--- src/rtl/frequency_gate_sequencer_pkg.sv ---
// -----------------------------------------------------------------------------
// frequency_gate_sequencer_pkg
// Shared definitions for the frequency counter gate sequencer and the
// accumulator stage it talks to:
//   - FSM state encoding (IDLE, GATE, SETTLE, REQ, REL, HOLDOFF)
//   - default gate length
//   - four-phase handshake level constants
//   - helper that sizes the shared cycle counter
// No ports (package).
// -----------------------------------------------------------------------------
package frequency_gate_sequencer_pkg;

    typedef enum logic [2:0] {
        FGS_IDLE    = 3'd0,
        FGS_GATE    = 3'd1,
        FGS_SETTLE  = 3'd2,
        FGS_REQ     = 3'd3,
        FGS_REL     = 3'd4,
        FGS_HOLDOFF = 3'd5
    } fgs_state_e;

    // 2^27 reference cycles: a 1 s window at 134.217728 MHz.
    localparam int unsigned FGS_DEFAULT_GATE_CYCLES = 134217728;

    // Four-phase handshake levels on latch_req.
    localparam logic FGS_REQ_ASSERT  = 1'b1;
    localparam logic FGS_REQ_RELEASE = 1'b0;

    function automatic int unsigned fgs_max(input int unsigned a, input int unsigned b);
        return (a > b) ? a : b;
    endfunction

    // One counter is shared by every timed state, so it must hold the largest
    // terminal count of any of them. SETTLE and HOLDOFF are included so that
    // unusually long settle/holdoff settings can never overflow it either.
    function automatic int unsigned fgs_counter_width(
        input int unsigned gate_cycles,
        input int unsigned settle_cycles,
        input int unsigned timeout_cycles,
        input int unsigned holdoff_cycles
    );
        int unsigned m;
        m = fgs_max(fgs_max(gate_cycles, timeout_cycles),
                    fgs_max(settle_cycles, holdoff_cycles));
        return $clog2(m + 1);
    endfunction

endpackage

--- src/rtl/frequency_gate_sequencer_bit_synchronizer.sv ---
// -----------------------------------------------------------------------------
// bit_synchronizer
// Multi-flop synchronizer bringing a single asynchronous level into the
// clk_i domain. All flops clear on a synchronous active-high reset.
// Ports:
//   clk_i    in   destination clock
//   reset_i  in   synchronous, active-high reset
//   d_i      in   asynchronous level
//   q_o      out  synchronized level, STAGES clk_i edges of latency
// -----------------------------------------------------------------------------
module bit_synchronizer #(
    parameter int unsigned STAGES = 2
) (
    input  logic clk_i,
    input  logic reset_i,
    input  logic d_i,
    output logic q_o
);

    logic [STAGES-1:0] sync_q;

    always_ff @(posedge clk_i) begin
        if (reset_i) begin
            sync_q <= '0;
        end else begin
            sync_q <= {sync_q[STAGES-2:0], d_i};
        end
    end

    assign q_o = sync_q[STAGES-1];

endmodule

--- src/rtl/frequency_gate_sequencer.sv ---
// -----------------------------------------------------------------------------
// frequency_gate_sequencer
// Generates the measurement gate for the frequency counter in the
// reference_clock domain. The gate is held open for exactly GATE_CYCLES
// cycles, then held low for SETTLE_CYCLES, after which a four-phase req/ack
// handshake asks the measured-clock accumulator to latch its result and
// clear. A HOLDOFF period separates consecutive windows.
// Ports:
//   reference_clock  in   clock, all state on posedge
//   reset            in   synchronous, active-high
//   enable           in   run continuous windows while high
//   latch_ack_async  in   ack level from the measured-clock domain
//   gate             out  measurement window (registered)
//   latch_req        out  four-phase request level (registered)
//   window_done      out  one-cycle pulse, new result valid downstream
//   window_count     out  completed windows, wraps
//   timeout          out  sticky: a handshake ran out of time
//   busy             out  high whenever the FSM is not in IDLE
// -----------------------------------------------------------------------------
module frequency_gate_sequencer
    import frequency_gate_sequencer_pkg::*;
#(
    parameter int unsigned GATE_CYCLES        = FGS_DEFAULT_GATE_CYCLES,
    parameter int unsigned SETTLE_CYCLES      = 16,
    parameter int unsigned ACK_TIMEOUT_CYCLES = 1024,
    parameter int unsigned HOLDOFF_CYCLES     = 4,
    parameter int unsigned SYNC_STAGES        = 2,
    parameter int unsigned COUNT_WIDTH        = 16
) (
    input  logic                   reference_clock,
    input  logic                   reset,
    input  logic                   enable,
    input  logic                   latch_ack_async,
    output logic                   gate,
    output logic                   latch_req,
    output logic                   window_done,
    output logic [COUNT_WIDTH-1:0] window_count,
    output logic                   timeout,
    output logic                   busy
);

    localparam int unsigned CNT_W = fgs_counter_width(GATE_CYCLES, SETTLE_CYCLES,
                                                      ACK_TIMEOUT_CYCLES, HOLDOFF_CYCLES);
    typedef logic [CNT_W-1:0] cnt_t;

    // Terminal values of the shared counter in each timed state.
    localparam cnt_t GATE_LAST    = cnt_t'(GATE_CYCLES - 1);
    localparam cnt_t SETTLE_LAST  = cnt_t'(SETTLE_CYCLES - 1);
    localparam cnt_t TIMEOUT_LAST = cnt_t'(ACK_TIMEOUT_CYCLES - 1);
    localparam cnt_t HOLDOFF_LAST = cnt_t'(HOLDOFF_CYCLES - 1);
    localparam cnt_t CNT_ONE      = cnt_t'(1);

    logic ack_sync;

    fgs_state_e             state_q,        state_d;
    cnt_t                   cnt_q,          cnt_d;
    logic                   gate_q,         gate_d;
    logic                   latch_req_q,    latch_req_d;
    logic                   window_done_q,  window_done_d;
    logic [COUNT_WIDTH-1:0] window_count_q, window_count_d;
    logic                   timeout_q,      timeout_d;
    logic                   busy_q,         busy_d;

    bit_synchronizer #(
        .STAGES (SYNC_STAGES)
    ) u_ack_sync (
        .clk_i   (reference_clock),
        .reset_i (reset),
        .d_i     (latch_ack_async),
        .q_o     (ack_sync)
    );

    always_comb begin
        state_d        = state_q;
        cnt_d          = cnt_q;
        gate_d         = gate_q;
        latch_req_d    = latch_req_q;
        window_done_d  = 1'b0;
        window_count_d = window_count_q;
        timeout_d      = timeout_q;

        case (state_q)
            FGS_IDLE: begin
                // Never open a window while the accumulator still shows ack.
                if (enable && !ack_sync) begin
                    state_d = FGS_GATE;
                    cnt_d   = '0;
                    gate_d  = 1'b1;
                end
            end

            FGS_GATE: begin
                // enable is deliberately ignored here: a started window always
                // runs to completion so the result is never truncated.
                if (cnt_q == GATE_LAST) begin
                    state_d = FGS_SETTLE;
                    cnt_d   = '0;
                    gate_d  = 1'b0;
                end else begin
                    cnt_d = cnt_q + CNT_ONE;
                end
            end

            FGS_SETTLE: begin
                if (cnt_q == SETTLE_LAST) begin
                    state_d     = FGS_REQ;
                    cnt_d       = '0;
                    latch_req_d = FGS_REQ_ASSERT;
                end else begin
                    cnt_d = cnt_q + CNT_ONE;
                end
            end

            FGS_REQ, FGS_REL: begin
                // The timeout budget covers both handshake phases together,
                // so the counter is only cleared on REQ entry. Running out of
                // budget takes priority over a same-cycle ack edge.
                if (cnt_q == TIMEOUT_LAST) begin
                    state_d     = FGS_HOLDOFF;
                    cnt_d       = '0;
                    latch_req_d = FGS_REQ_RELEASE;
                    timeout_d   = 1'b1;
                end else begin
                    cnt_d = cnt_q + CNT_ONE;
                    if (state_q == FGS_REQ) begin
                        if (ack_sync) begin
                            state_d     = FGS_REL;
                            latch_req_d = FGS_REQ_RELEASE;
                        end
                    end else if (!ack_sync) begin
                        state_d        = FGS_HOLDOFF;
                        cnt_d          = '0;
                        window_done_d  = 1'b1;
                        window_count_d = window_count_q + 1'b1;
                    end
                end
            end

            FGS_HOLDOFF: begin
                // The counter saturates at its terminal value; leaving also
                // waits for the accumulator to drop ack.
                if (cnt_q == HOLDOFF_LAST) begin
                    if (!ack_sync) begin
                        cnt_d = '0;
                        if (enable) begin
                            state_d = FGS_GATE;
                            gate_d  = 1'b1;
                        end else begin
                            state_d = FGS_IDLE;
                        end
                    end
                end else begin
                    cnt_d = cnt_q + CNT_ONE;
                end
            end

            default: begin
                state_d     = FGS_IDLE;
                cnt_d       = '0;
                gate_d      = 1'b0;
                latch_req_d = FGS_REQ_RELEASE;
            end
        endcase

        busy_d = (state_d != FGS_IDLE);
    end

    always_ff @(posedge reference_clock) begin
        if (reset) begin
            state_q        <= FGS_IDLE;
            cnt_q          <= '0;
            gate_q         <= 1'b0;
            latch_req_q    <= 1'b0;
            window_done_q  <= 1'b0;
            window_count_q <= '0;
            timeout_q      <= 1'b0;
            busy_q         <= 1'b0;
        end else begin
            state_q        <= state_d;
            cnt_q          <= cnt_d;
            gate_q         <= gate_d;
            latch_req_q    <= latch_req_d;
            window_done_q  <= window_done_d;
            window_count_q <= window_count_d;
            timeout_q      <= timeout_d;
            busy_q         <= busy_d;
        end
    end

    assign gate         = gate_q;
    assign latch_req    = latch_req_q;
    assign window_done  = window_done_q;
    assign window_count = window_count_q;
    assign timeout      = timeout_q;
    assign busy         = busy_q;

endmodule

--- config.mk ---
export PLATFORM = ihp-sg13g2
export DESIGN_NAME = frequency_gate_sequencer
export DESIGN_NICKNAME = d
export VERILOG_FILES = /design/src/rtl/frequency_gate_sequencer_pkg.sv /design/src/rtl/frequency_gate_sequencer_bit_synchronizer.sv /design/src/rtl/frequency_gate_sequencer.sv
export SDC_FILE = /design/constraint.sdc
export NUM_CORES = 1
export LEC_CHECK = 0
export ABC_AREA = 1
export BUFFER_PORTS_ARGS = -buffer_cell sg13g2_buf_4
export CORE_MARGIN = 20
export CORE_UTILIZATION = 30
export CTS_BUF_LIST = sg13g2_buf_2
export DETAILED_ROUTE_END_ITERATION = 10
export PLACE_DENSITY = 0.54
export SLEW_MARGIN = 20
export SYNTH_ARGS = -nofsm -noshare
export SYNTH_HDL_FRONTEND = slang
export SYNTH_SLANG_ARGS = --single-unit
--- constraint.sdc ---
create_clock -name reference_clock -period 1.55 [get_ports reference_clock]
set_input_delay 0.155 -clock reference_clock [delete_from_list [all_inputs] [get_ports reference_clock]]
set_output_delay 0.155 -clock reference_clock [all_outputs]
set_load 0.02 [all_outputs]
=== Word-level counts from Yosys, hierarchy flattened ===
Index checks and enable logic that the tools add are counted.

* Register bits after elaboration: 54
* Word-level logic and storage cells: 80
* Bits of input ports: 4
* Output and inout port bits: 21

* Eq/ne operators: 18
* Bitwise gates (word level): 6
* $add $sub $neg: 2
* Reduce and logical (&&, ||, !) cells: 13
* Multiplexer cells: 32

{| class="wikitable"
|+ Operators by type and width
! kind !! count
|-
| 28-bit two-way mux || 8
|-
| 28-bit case mux with 5 select lines || 1
|-
| 28-bit by 1-bit adder with 28-bit output (second input constant) || 1
|-
| 28-bit by 10-bit equality test with 1-bit output (second input constant) || 1
|-
| 28-bit by 2-bit equality test with 1-bit output (second input constant) || 1
|-
| 28-bit by 27-bit equality test with 1-bit output (second input constant) || 1
|-
| 28-bit by 4-bit equality test with 1-bit output (second input constant) || 1
|-
| 3-bit two-way mux || 9
|-
| 16-bit by 1-bit adder with 16-bit output (second input constant) || 1
|-
| 3-bit case mux with 5 select lines || 1
|-
| 2-bit inequality test (second input constant) || 6
|-
| 1-bit two-way mux || 11
|-
| 4-bit AND reduction || 2
|-
| 3-bit by 2-bit equality test with 1-bit output (second input constant) || 2
|-
| 3-bit equality test (second input constant) || 2
|-
| 3-bit inequality test (second input constant) || 2
|-
| 1-bit NOT || 6
|-
| 6-bit AND reduction || 1
|-
| 3-bit OR reduction || 2
|-
| 1-bit case mux with 4 select lines || 1
|-
| 2-bit AND reduction || 2
|-
| 4-bit OR reduction || 1
|-
| 3-bit by 1-bit equality test with 1-bit output (second input constant) || 1
|-
| 3-bit logical NOT || 1
|-
| 6 further kinds || 6
|}

=== Depth between registers and ports, before layout ===
Gate-level depths: netlist of run 1.

* Depth in word-level cells: 5
* Gate-level depth with buffers: 15

=== Cells and area by module ===
Synthesis of run 1 repeated with hierarchy kept, for this count alone.

* Cell total of the unflattened synthesis: 389
* Area total of the unflattened synthesis: 5,450.3 µm²

{| class="wikitable"
|+ Modules (own cells, without submodules)
! module !! times used !! area an instance (µm²) !! sequential area each (µm²) !! cells each
|-
| frequency_gate_sequencer || 1 || 5,308.8 || 2,547.4 || 382
|-
| bit_synchronizer || 1 || 141.5 || 98.0 || 7
|}

=== Worst setup path before layout of run 1 ===
No wires, ideal clock.

* Path type: reg2reg
* Start: register window_count_q[1], in the netlist window_count[1]
* End: register window_count_q[15], in the netlist window_count[15]
* Path slack: 0.122 ns
* Library setup time: 0.126 ns
* Arrival time: 1.302 ns
* Data required time: 1.424 ns
* Clock period less this slack: 1.428 ns
* Cell stages (with the launch flop): 12
* Cell sequence: dfrbpq_1 > nand2_1 > nor3_2 > nand4_1 > nor3_2 > nand4_1 > nor2_1 > nand3_1 > nand2_1 > nand2_1 > nand2_1 > a21oi_1

* Word-level cells in the longest chain between the ends: 1

{| class="wikitable"
|+ RTL lines
! element !! RTL line !! source
|-
| start: declaration || frequency_gate_sequencer.sv:60 || <nowiki>logic [COUNT_WIDTH-1:0] window_count_q, window_count_d;</nowiki>
|-
| start signal: assignment || frequency_gate_sequencer.sv:184 || <nowiki>window_count_q <= window_count_d;</nowiki>
|-
| 16-bit by 1-bit adder with 16-bit output || frequency_gate_sequencer.sv:134 || <nowiki>window_count_d = window_count_q + 1'b1;</nowiki>
|}

Every way passes these cells.
A chain may end at the register's enable or synchronous reset.

=== Final worst setup path of run 1 ===
* Start: register cnt_q[1]
* End: register busy_q, in the netlist busy

* Word-level cells in the longest chain between the ends: 4
* Elaborated cells between the ends (all ways): 10

{| class="wikitable"
|+ RTL lines
! element !! RTL line !! source
|-
| start: declaration || frequency_gate_sequencer.sv:56 || <nowiki>cnt_t cnt_q, cnt_d;</nowiki>
|-
| start signal: assignment || frequency_gate_sequencer.sv:180 || <nowiki>cnt_q <= cnt_d;</nowiki>
|-
| 28-bit by 2-bit equality test with 1-bit output, or another cell as far along || frequency_gate_sequencer.sv:142 || <nowiki>if (cnt_q == HOLDOFF_LAST) begin</nowiki>
|-
| 3-bit two-way mux, on equally long branches || n/a ||
|-
| 3-bit case mux with 5 select lines (*) || frequency_gate_sequencer.sv:82 || <nowiki>case (state_q)</nowiki>
|-
| 3-bit nonzero test (*) || frequency_gate_sequencer.sv:165 || <nowiki>busy_d = (state_d != FGS_IDLE);</nowiki>
|-
| end signal: assignment || frequency_gate_sequencer.sv:186 || <nowiki>busy_q <= busy_d;</nowiki>
|-
| end: declaration || frequency_gate_sequencer.sv:62 || <nowiki>logic busy_q, busy_d;</nowiki>
|}

Every way passes the cells marked *; elsewhere a longest branch is shown, timed or not.

==> results.sh, run 1 <==
export IMPL_setup_worst_path_end_class="flip-flop"
export IMPL_start_util_pct=31.1
export IMPL_layout_setup_ws_ns=-0.00135
export IMPL_power_leakage_nw=694
export IMPL_drv_fanout=0
export IMPL_slew_headroom_pct=91.0
export IMPL_synth_xor_area_share_pct=3.11
export IMPL_seq_area_frac_synth_pct=47.2
export IMPL_hold_slack_ns=0.0385
export IMPL_fin_setup_tns_ns=-0.00135
export IMPL_final_common_cell="nand2_1"
export IMPL_finalCritPeriodShare_pct=100
export IMPL_rrSetupSlack_ns=-0.001
export IMPL_cp_max_fo=3
export IMPL_first_iter_violations=102
export IMPL_violations="negative setup slack"
export IMPL_p_sw_mw=0.414
export IMPL_taps=0
export IMPL_syn_area_um2=5610
export IMPL_vias=2955
export IMPL_seq_power_share_pct=75.6
export IMPL_post_route_min_period_ns=1.55
export IMPL_internal_power_mw=2.07
export IMPL_wl_metal3_um=4850
export IMPL_portBuffers=24
export IMPL_cts_htree_levels=3
export IMPL_die_y_um=177
export IMPL_hold_viol_final=0
export IMPL_syn_avg_cell_area_um2=13.8
export IMPL_power_density_nw_per_um2=341
export IMPL_yosys_area_share_simple_pct=33.8
export IMPL_critical_path_arrival_ns=1.71
export IMPL_fin_nets=566
export IMPL_peakVddDrop_mv=3.66
export IMPL_rsz0062_at_grt="yes"
export IMPL_clockPowerShare_pct=17.3
export IMPL_rows=35
export IMPL_synthMuxAreaShare_pct=0
export IMPL_synth_comb_area_leader="simple AND/OR/NAND/NOR gates"
export IMPL_synth_cells=407
export IMPL_gr_total_overflow=0
export IMPL_startpoint_type="flip-flop"
export IMPL_grt_antenna_before_repair=0
export IMPL_synthDistinctLibCells=30
export IMPL_via_per_inst=5.26
export IMPL_wl_metal2_um=6240
export IMPL_detail_route_first_pass_iterations=4
export IMPL_synth_warnings=1
export IMPL_max_freq_mhz=645
export IMPL_grt_pass1_vias=2851
export IMPL_synth_seq_cells=54
export IMPL_drive_gt1_share_pct=21.9
export IMPL_path_clk_slew_ns=0.09
export IMPL_placed_cell_area_um2=6670
export IMPL_max_cap_violations=0
export IMPL_final_util_pct=40.4
export IMPL_combPwrFrac_pct=7.1
export IMPL_syn_to_final_growth_pct=30.1
export IMPL_grt_pass1_wl_um=17500
export IMPL_cts_max_path_buffers=2
export IMPL_ios=25
export IMPL_p_sw_share_pct=16.7
export IMPL_skew_ns=0.0119
export IMPL_final_cell_area_um2=7290
export IMPL_drv_slew=0
export IMPL_cts_num_sinks=54
export IMPL_worstPathRequired_ns=1.71
export IMPL_grt_use_total_pct=4.91
export IMPL_cts_tree="built"
export IMPL_tightest_slew_ns=0.225
export IMPL_wl_metal4_um=237
export IMPL_die_w_um=177
export IMPL_clk_latency_ns=0.28
export IMPL_hpwl_um=8610
export IMPL_antenna_cells=0
export IMPL_core_um2=18000
export IMPL_wl_um=11300
export IMPL_grt_max_degree=9
export IMPL_final_cell_mix="nand2_1, buf_1, tiehi"
export IMPL_setup_viol=1
export IMPL_cts_made_buffers=9
export IMPL_outcome="finished with violations"
export IMPL_critPathKind="reg -> reg"
export IMPL_die_area_um2=31200
export IMPL_drtAntennaViolNets=0
export IMPL_synth_compound_area_share_pct=8.44
export IMPL_drc=0
export IMPL_avgRoutedWirePerCell_um=20.2
export IMPL_cts_root_buffer="buf_2"
export IMPL_gp_congestion=0.499
export IMPL_place_ws_ns=0.00851
export IMPL_min_path_type="in -> reg"
## logic make-up (layout without fill, tap and decap cells)
kind of cell	count (synthesis)	after routing
buf+inv	71	173
compound gates	49	49
simple gates	220	220
flops	54	54
other cells	1	54
xor+xnor	12	12
## through the flow
stage,instances,power [mW]
CTS,532,2.48
finish,562,2.49
global placement,521,2.06
detailed placement,521,2.06
global route,562,2.58
floorplan,460,2.00
## power by group through the flow
stage	Sequential (mW)	Combinational, mW	Clock [mW]
after floorplan	1.92	0.0770	0
after global placement	1.92	0.137	0
after detailed placement	1.92	0.137	0
after CTS	1.87	0.138	0.465
after global routing	1.87	0.196	0.517
final	1.88	0.177	0.431
## sequential cells by signal (all words and copies together) (netlist names)
register	count
state_q	3
busy	1
gate	1
window_done	1
window_count	16
cnt_q	28
u_ack_sync.sync_q	2
timeout	1
latch_req	1
## per-layer routing
| layer | share of wire, % | GRT usage (%) |
|---|---|---|
| Metal2 | 55 | 12.6 |
| Metal3 | 43 | 7.65 |
| Metal5 | 0 | 0 |
| Metal4 | 2.1 | 0 |
## worst max-delay path: stages, from the launching register on
cell	delay, ns
dfrbpq_2	0.22
nand2_2	0.07
nor2_2	0.09
nand2_2	0.07
inv_2	0.05
nand3_1	0.11
nor3_2	0.15
nand4_1	0.18
nor2_2	0.10
nand3_1	0.10
buf_1	0.09
nand2_2	0.05
nand2_2	0.05
nand2_2	0.03
nand3_1	0.06
## area by class of cell
class                   count  area (µm²)
flip-flops and latches     54        2680
multi-input cells         281        2690
fillers                  1177       10700
tie cells                  54         392
clock inverters             2        10.9
inverters                  64         379
clock buffers               9        81.6
repair buffers             98        1060
## synth_stat cells
library cell	count	area [µm²]
nand2_1	71	515
inv_1	59	321
nor2_1	57	414
dfrbpq_1	54	2650
a21oi_1	34	308
nor3_1	24	218
nand3_1	20	181
nand4_1	12	131
xnor2_1	9	131
o21ai_1	7	63.5
buf_1	6	43.5
nor3_2	6	98.0
nand2_2	5	54.4
nor2b_1	5	45.4
inv_2	4	29.0
nand3b_1	4	50.8
nor2_2	4	43.5
a221oi_1	3	43.5
a22oi_1	3	32.5
and2_1	3	27.2
nand2b_1	3	27.2
xor2_1	3	43.5
a21o_1	2	25.4
nor4_1	2	21.8
nor4_2	2	43.5
and3_1	1	12.7
buf_2	1	9.07
inv_4	1	10.9
or2_1	1	9.07
tiehi	1	7.26
## path summary, 6_finish.rpt
check / start / to / cells after the start
max: cnt_q[1] / busy / 14
min: reset / cnt_q[21] / 2
max reg2reg: cnt_q[1] / busy / 14
min reg2reg: u_ack_sync.sync_q[0] / u_ack_sync.sync_q[1] / 1
## repair_timing
item / CTS / global route
endpoints found under the setup margin: 2 / 38
pin swaps: 0 / 24
resized for setup: 2 / 67
hold buffers: 0 / 2
setup buffers: 0 / 28
hold endpoints to repair: 0 / 2
No activity file was read; power rests on OpenSTA's default activity.
==> inputs of run 2 (changes only) <==
SYNTH_HIERARCHICAL = 1   (was default)
==> results.sh, run 2 <==
export IMPL_outcome="finished with violations"
export IMPL_violations="negative setup slack"
export IMPL_final_common_cell="buf_1"
export IMPL_grt_pass1_wl_um=16400
export IMPL_netlist_area_leader_share_pct=48.5
export IMPL_place_inst=531
export IMPL_grt_max_degree=9
export IMPL_synth_main_ff_cell="dfrbpq_1"
export IMPL_synth_cells=389
export IMPL_syn_to_final_growth_pct=37.1
export IMPL_setup_viol=23
export IMPL_reg2reg_depth=11
export IMPL_min_path_type="in -> reg"
export IMPL_post_route_min_period_ns=1.67
export IMPL_place_ws_ns=-0.104
export IMPL_die_area_um2=30600
export IMPL_cts_tree="built"
export IMPL_p_sw_mw=0.410
export IMPL_clockPowerShare_pct=16.7
export IMPL_wl_um=10600
export IMPL_final_instance_count_excl_fill=578
export IMPL_hpwl_um=7660
export IMPL_synth_xor_area_share_pct=3.99
export IMPL_taps=0
export IMPL_die_w_um=175
export IMPL_multi_input_area_um2=2680
export IMPL_skew_ns=0.0135
export IMPL_drc=0
export IMPL_worstPathRequired_ns=1.69
export IMPL_drive_gt1_share_pct=23.4
export IMPL_portBuffers=24
export IMPL_synthMuxAreaShare_pct=0
export IMPL_finalCritPeriodShare_pct=108
export IMPL_syn_avg_cell_area_um2=14.0
export IMPL_seqCellArea_um2=2650
export IMPL_cts_num_sinks=54
export IMPL_synth_area_leaders="dfrbpq_1, nand2_1, nor2_1"
export IMPL_rows=34
export IMPL_tightest_slew_ns=0.218
export IMPL_gp_congestion=0.479
export IMPL_avgRoutedWirePerCell_um=18.3
export IMPL_rsz0062_at_grt="yes"
export IMPL_cts_htree_levels=3
export IMPL_first_iter_violations=121
export IMPL_n_fill_cell=1115
export IMPL_die_y_um=175
export IMPL_synth_common_cells="nand2_1, dfrbpq_1, inv_1, nor2_1, a21oi_1"
export IMPL_max_freq_mhz=600
export IMPL_peakVddDrop_mv=2.79
export IMPL_drv_slew=0
export IMPL_grt_use_total_pct=4.55
export IMPL_ios=25
export IMPL_cp_max_fo=2
export IMPL_cts_max_path_buffers=2
export IMPL_grt_pass1_vias=2919
export IMPL_via_per_inst=5.09
export IMPL_startpoint_type="flip-flop"
export IMPL_drtAntennaViolNets=0
export IMPL_synth_seq_cells=54
export IMPL_antenna_cells=0
export IMPL_power_leakage_nw=636
export IMPL_syn_area_um2=5450
export IMPL_drv_fanout=0
export IMPL_synth_most_common_cell="nand2_1"
export IMPL_hold_viol_final=0
export IMPL_seq_area_frac_synth_pct=48.5
export IMPL_yosys_area_share_simple_pct=31.5
export IMPL_path_clk_slew_ns=0.08
export IMPL_cts_root_buffer="buf_2"
export IMPL_gr_total_overflow=0
export IMPL_layout_setup_ws_ns=-0.116
export IMPL_combPwrFrac_pct=7.6
export IMPL_synth_warnings=4
export IMPL_seq_power_share_pct=75.8
export IMPL_grt_antenna_before_repair=0
export IMPL_detail_route_first_pass_iterations=4
export IMPL_power_density_nw_per_um2=333
export IMPL_clk_latency_ns=0.27
export IMPL_fin_nets=582
export IMPL_synth_comb_area_leader="simple AND/OR/NAND/NOR gates"
export IMPL_start_util_pct=31.6
export IMPL_critical_path_arrival_ns=1.81
export IMPL_internal_power_mw=2.08
export IMPL_vias=2942
export IMPL_critPathKind="reg -> reg"
export IMPL_max_cap_violations=0
export IMPL_p_sw_share_pct=16.5
export IMPL_regMostFlops="cnt_q"
export IMPL_hold_slack_ns=0.0554
export IMPL_core_um2=17300
export IMPL_slew_headroom_pct=91.3
export IMPL_final_cell_mix="buf_1, tiehi, nand2_1"
export IMPL_largest_reg_flops=28
export IMPL_hold_path_depth=2
export IMPL_synth_compound_area_share_pct=8.79
export IMPL_cts_made_buffers=9
export IMPL_synthDistinctLibCells=28
export IMPL_finalPower_mw=2.49
export IMPL_yosysTopAreaCell="dfrbpq_1"
export IMPL_setup_worst_path_end_class="flip-flop"
==> run 2: changes by cell type in the layout (fill, tap and decap cells not counted), moves of 10 or more <==
cell | previous run | this run
buf_1 | 59 | 84
buf_2 | 14 | 25
dfrbpq_1 | 34 | 49
dfrbpq_2 | 20 | 5
nand2_1 | 63 | 53
nor2_1 | 53 | 36
==> run 2: final cells by class <==
cell class	count	share of cell area (%)
Multi-Input combinational cell	268	35.8
Sequential cell	54	35.5
Timing Repair Buffer	134	17.5
Tie cell	54	5.24
Inverter	57	4.71
Clock buffer	9	1.09
Clock inverter	2	0.146
==> run 2: logic make-up (layout without fill, tap and decap cells) <==
logic type,after synthesis,after routing
compound gates,51,51
xor+xnor,15,15
buf+inv,65,202
flops,54,54
other cells,2,54
simple gates,202,202
==> run 2: stage by stage <==
stage          util, %  instance area (µm²)  TNS [ns]
2_1_floorplan        -                 5850         0
6_report          43.3                 7470     -1.45
3_3_place_gp      38.7                 6690     -1.22
4_1_cts           41.2                 7110    -0.125
3_5_place_dp      38.7                 6690     -1.33
5_1_grt           43.3                 7470     -4.81
==> run 2: metal layers <==
| layer | GRT usage [%] | part of all wire [%] | wire length [µm] |
|---|---|---|---|
| Metal2 | 11.0 | 53 | 5650 |
| Metal5 | 0 | 0.31 | 33 |
| Metal3 | 7.53 | 43 | 4590 |
| Metal4 | 0.0295 | 3.2 | 340 |
==> run 2: final timing paths <==
path	end	slack, ns	start
worst max-delay path	state_q[1]	-0.12	cnt_q[12]
worst min-delay path	cnt_q[19]	0.06	reset
worst min register to register	u_ack_sync/sync_q[1]	0.28	u_ack_sync/sync_q[0]
worst max register to register	state_q[1]	-0.12	cnt_q[12]
==> run 2: repair_timing <==
| item | in CTS | in global routing |
|---|---|---|
| setup buffers | 20 | 19 |
| endpoints found under the setup margin | 37 | 44 |
| hold endpoints to repair | 1 | 0 |
| gates resized for setup | 34 | 57 |
| hold buffers | 1 | 0 |
| gates cloned | 0 | 0 |
| pin swaps | 15 | 33 |
==> run 2: power groups by stage <==
stage	Sequential (mW)	Combinational [mW]	Clock, mW
floorplan	1.93	0.0819	0
global placement	1.93	0.140	0
detailed placement	1.93	0.140	0
CTS	1.88	0.157	0.445
global route	1.88	0.208	0.498
finish	1.89	0.188	0.415
==> run 2: worst max-delay path, stage by stage, from the launching register on <==
cell and delay (ns):
dfrbpq_1 0.20, buf_1 0.08, nand3_1 0.08, nor2_1 0.07, nand3_1 0.15, nor3_2 0.14, nand4_1 0.18, nor3_2 0.16
nand4_1 0.13, buf_2 0.12, o21ai_1 0.12, and2_1 0.11
==> inputs of run 3 (changes only) <==
SYNTH_HIERARCHICAL = default   (was 1)
clock period = 2.1 ns   (was 1.55 ns; I/O delays follow)
==> results.sh, run 3 (synthesis results as in run 1) <==
export IMPL_fin_nets=503
export IMPL_outcome="complete, no violations"
export IMPL_min_path_type="in -> reg"
export IMPL_min_from="latch_ack_async"
export IMPL_finalCritPeriodShare_pct=82.5
export IMPL_final_cell_area_um2=6460
export IMPL_rsz0062_at_grt="no"
export IMPL_die_w_um=177
export IMPL_wl_um=9820
export IMPL_avgRoutedWirePerCell_um=19.7
export IMPL_die_y_um=177
export IMPL_grt_pass1_wl_um=16500
export IMPL_wl_metal3_um=4520
export IMPL_r2r_start="cnt_q[5]"
export IMPL_largest_reg_flops=28
export IMPL_wl_metal4_um=92
export IMPL_grt_use_total_pct=4.56
export IMPL_cts_tree="built"
export IMPL_skew_ns=0.0210
export IMPL_grt_antenna_before_repair=0
export IMPL_cts_num_sinks=54
export IMPL_vias=2677
export IMPL_reg2reg_depth=11
export IMPL_core_um2=18000
export IMPL_final_instance_count_excl_fill=499
export IMPL_drc=0
export IMPL_cts_max_path_buffers=2
export IMPL_startpoint_type="flip-flop"
export IMPL_placed_cell_area_um2=6370
export IMPL_place_ws_ns=0.390
export IMPL_start_util_pct=31.1
export IMPL_setup_worst_path_end_class="flip-flop"
export IMPL_crit_buf_inv=0
export IMPL_setup_viol=0
export IMPL_worstPathRequired_ns=2.25
export IMPL_cts_htree_levels=3
export IMPL_max_freq_mhz=578
export IMPL_taps=0
export IMPL_slew_headroom_pct=86.3
export IMPL_n_fill_cell=1223
export IMPL_gp_congestion=0.499
export IMPL_cts_made_buffers=9
export IMPL_dr_max_layer_used="Metal4"
export IMPL_hold_viol_final=0
export IMPL_max_cap_violations=0
export IMPL_timing_rr_end="busy"
export IMPL_multi_input_area_um2=2540
export IMPL_hold_slack_ns=0.0820
export IMPL_regMostFlops="cnt_q"
export IMPL_cts_root_buffer="buf_2"
export IMPL_drv_slew=0
export IMPL_post_route_min_period_ns=1.73
export IMPL_setup_worst_path_start="cnt_q[5]"
export IMPL_detail_route_first_pass_iterations=4
export IMPL_final_cell_mix="nand2_1, inv_1, nor2_1"
export IMPL_drtAntennaViolNets=0
export IMPL_power_density_nw_per_um2=276
export IMPL_ios=25
export IMPL_gr_total_overflow=0
export IMPL_slowest_delay_ns=0.25
export IMPL_fin_setup_tns_ns=0
export IMPL_final_common_cell="nand2_1"
export IMPL_place_inst=488
export IMPL_die_area_um2=31200
export IMPL_critPathSlowestCell="dfrbpq_1"
export IMPL_clk_latency_ns=0.28
export IMPL_portBuffers=24
export IMPL_layout_setup_ws_ns=0.368
export IMPL_critPathTopFamily="simple AND/OR/NAND/NOR gates"
export IMPL_tightest_slew_ns=0.345
export IMPL_final_util_pct=35.8
export IMPL_critical_path_arrival_ns=1.88
export IMPL_ctsHoldBuffers=0
export IMPL_first_iter_violations=42
export IMPL_crit_top_cell="nand3_1"
export IMPL_seqCellArea_um2=2650
export IMPL_syn_to_final_growth_pct=15.2
export IMPL_peakVddDrop_mv=5.21
export IMPL_via_per_inst=5.36
export IMPL_antenna_cells=0
export IMPL_drv_fanout=0
export IMPL_crit_path_cell_trace="nand3_1 -> nor3_1 -> nand3_1 -> nor3_2 -> nand4_1 -> nor2_1 -> nand3_1 -> nand2_1 -> nand2_1 -> nand2_1 -> nand3_1"
export IMPL_finalPower_mw=1.78
export IMPL_post_cts_setup_buffer_count=0
export IMPL_min_to="u_ack_sync.sync_q[0]"
export IMPL_grt_pass1_vias=2787
export IMPL_rows=35
export IMPL_wl_metal2_um=5200
export IMPL_path_clk_slew_ns=0.10
export IMPL_cts_resized=0
export IMPL_rrSetupSlack_ns=0.37
export IMPL_power_leakage_nw=733
export IMPL_drive_gt1_share_pct=11.0
export IMPL_hpwl_um=7770
export IMPL_hold_path_depth=2
export IMPL_cp_max_fo=4
export IMPL_grt_max_degree=9
export IMPL_critPathKind="reg -> reg"
## run 3: cell count changes in the layout (fill, tap and decap cells not counted), moves of 6 or more
cell	before	now
nor3_2	17	6
o21ai_1	14	7
nor2_2	15	4
nand2_1	53	71
inv_1	50	61
nor3_1	10	24
buf_1	84	11
nand2_2	18	5
nor2_1	36	57
buf_8	6	0
buf_2	25	9
a21oi_1	27	34
## run 3: final cells by class
type / instances / area share [%]
Sequential cell: 54 / 41.0
Multi-Input combinational cell: 281 / 39.3
Timing Repair Buffer: 35 / 6.63
Tie cell: 54 / 6.07
Inverter: 64 / 5.59
Clock buffer: 9 / 1.26
Clock inverter: 2 / 0.169
## run 3: worst max path at each step
stage / endpoint / slack [ns] / cells after the start
6_report: busy / 0.37 / 11
5_1_grt: cnt_q[14] / 0.14 / 13
4_1_cts: cnt_q[14] / 0.35 / 13
3_5_place_dp: cnt_q[14] / 0.39 / 13
3_3_place_gp: busy / 0.41 / 11
2_1_floorplan: window_count[15] / 0.67 / 11
## run 3: where the power goes
group / internal (mW) / switching (mW)
logic: 0.0259 / 0.0591
clock network: 0.0887 / 0.222
registers: 1.38 / 0.00397
## run 3: routing by layer
metal	global-route usage (%)	vias up
Metal4	0	0
Metal1	-	1484
Metal2	11.1	1174
Metal5	0	-
Metal3	7.50	19
## run 3: worst reg2reg max path, stage delays in order (launching register included)
cell and delay [ns]:
dfrbpq_1 0.25, nand3_1 0.09, nor3_1 0.21, nand3_1 0.17
nor3_2 0.15, nand4_1 0.17, nor2_1 0.15, nand3_1 0.12
nand2_1 0.10, nand2_1 0.07, nand2_1 0.06, nand3_1 0.08
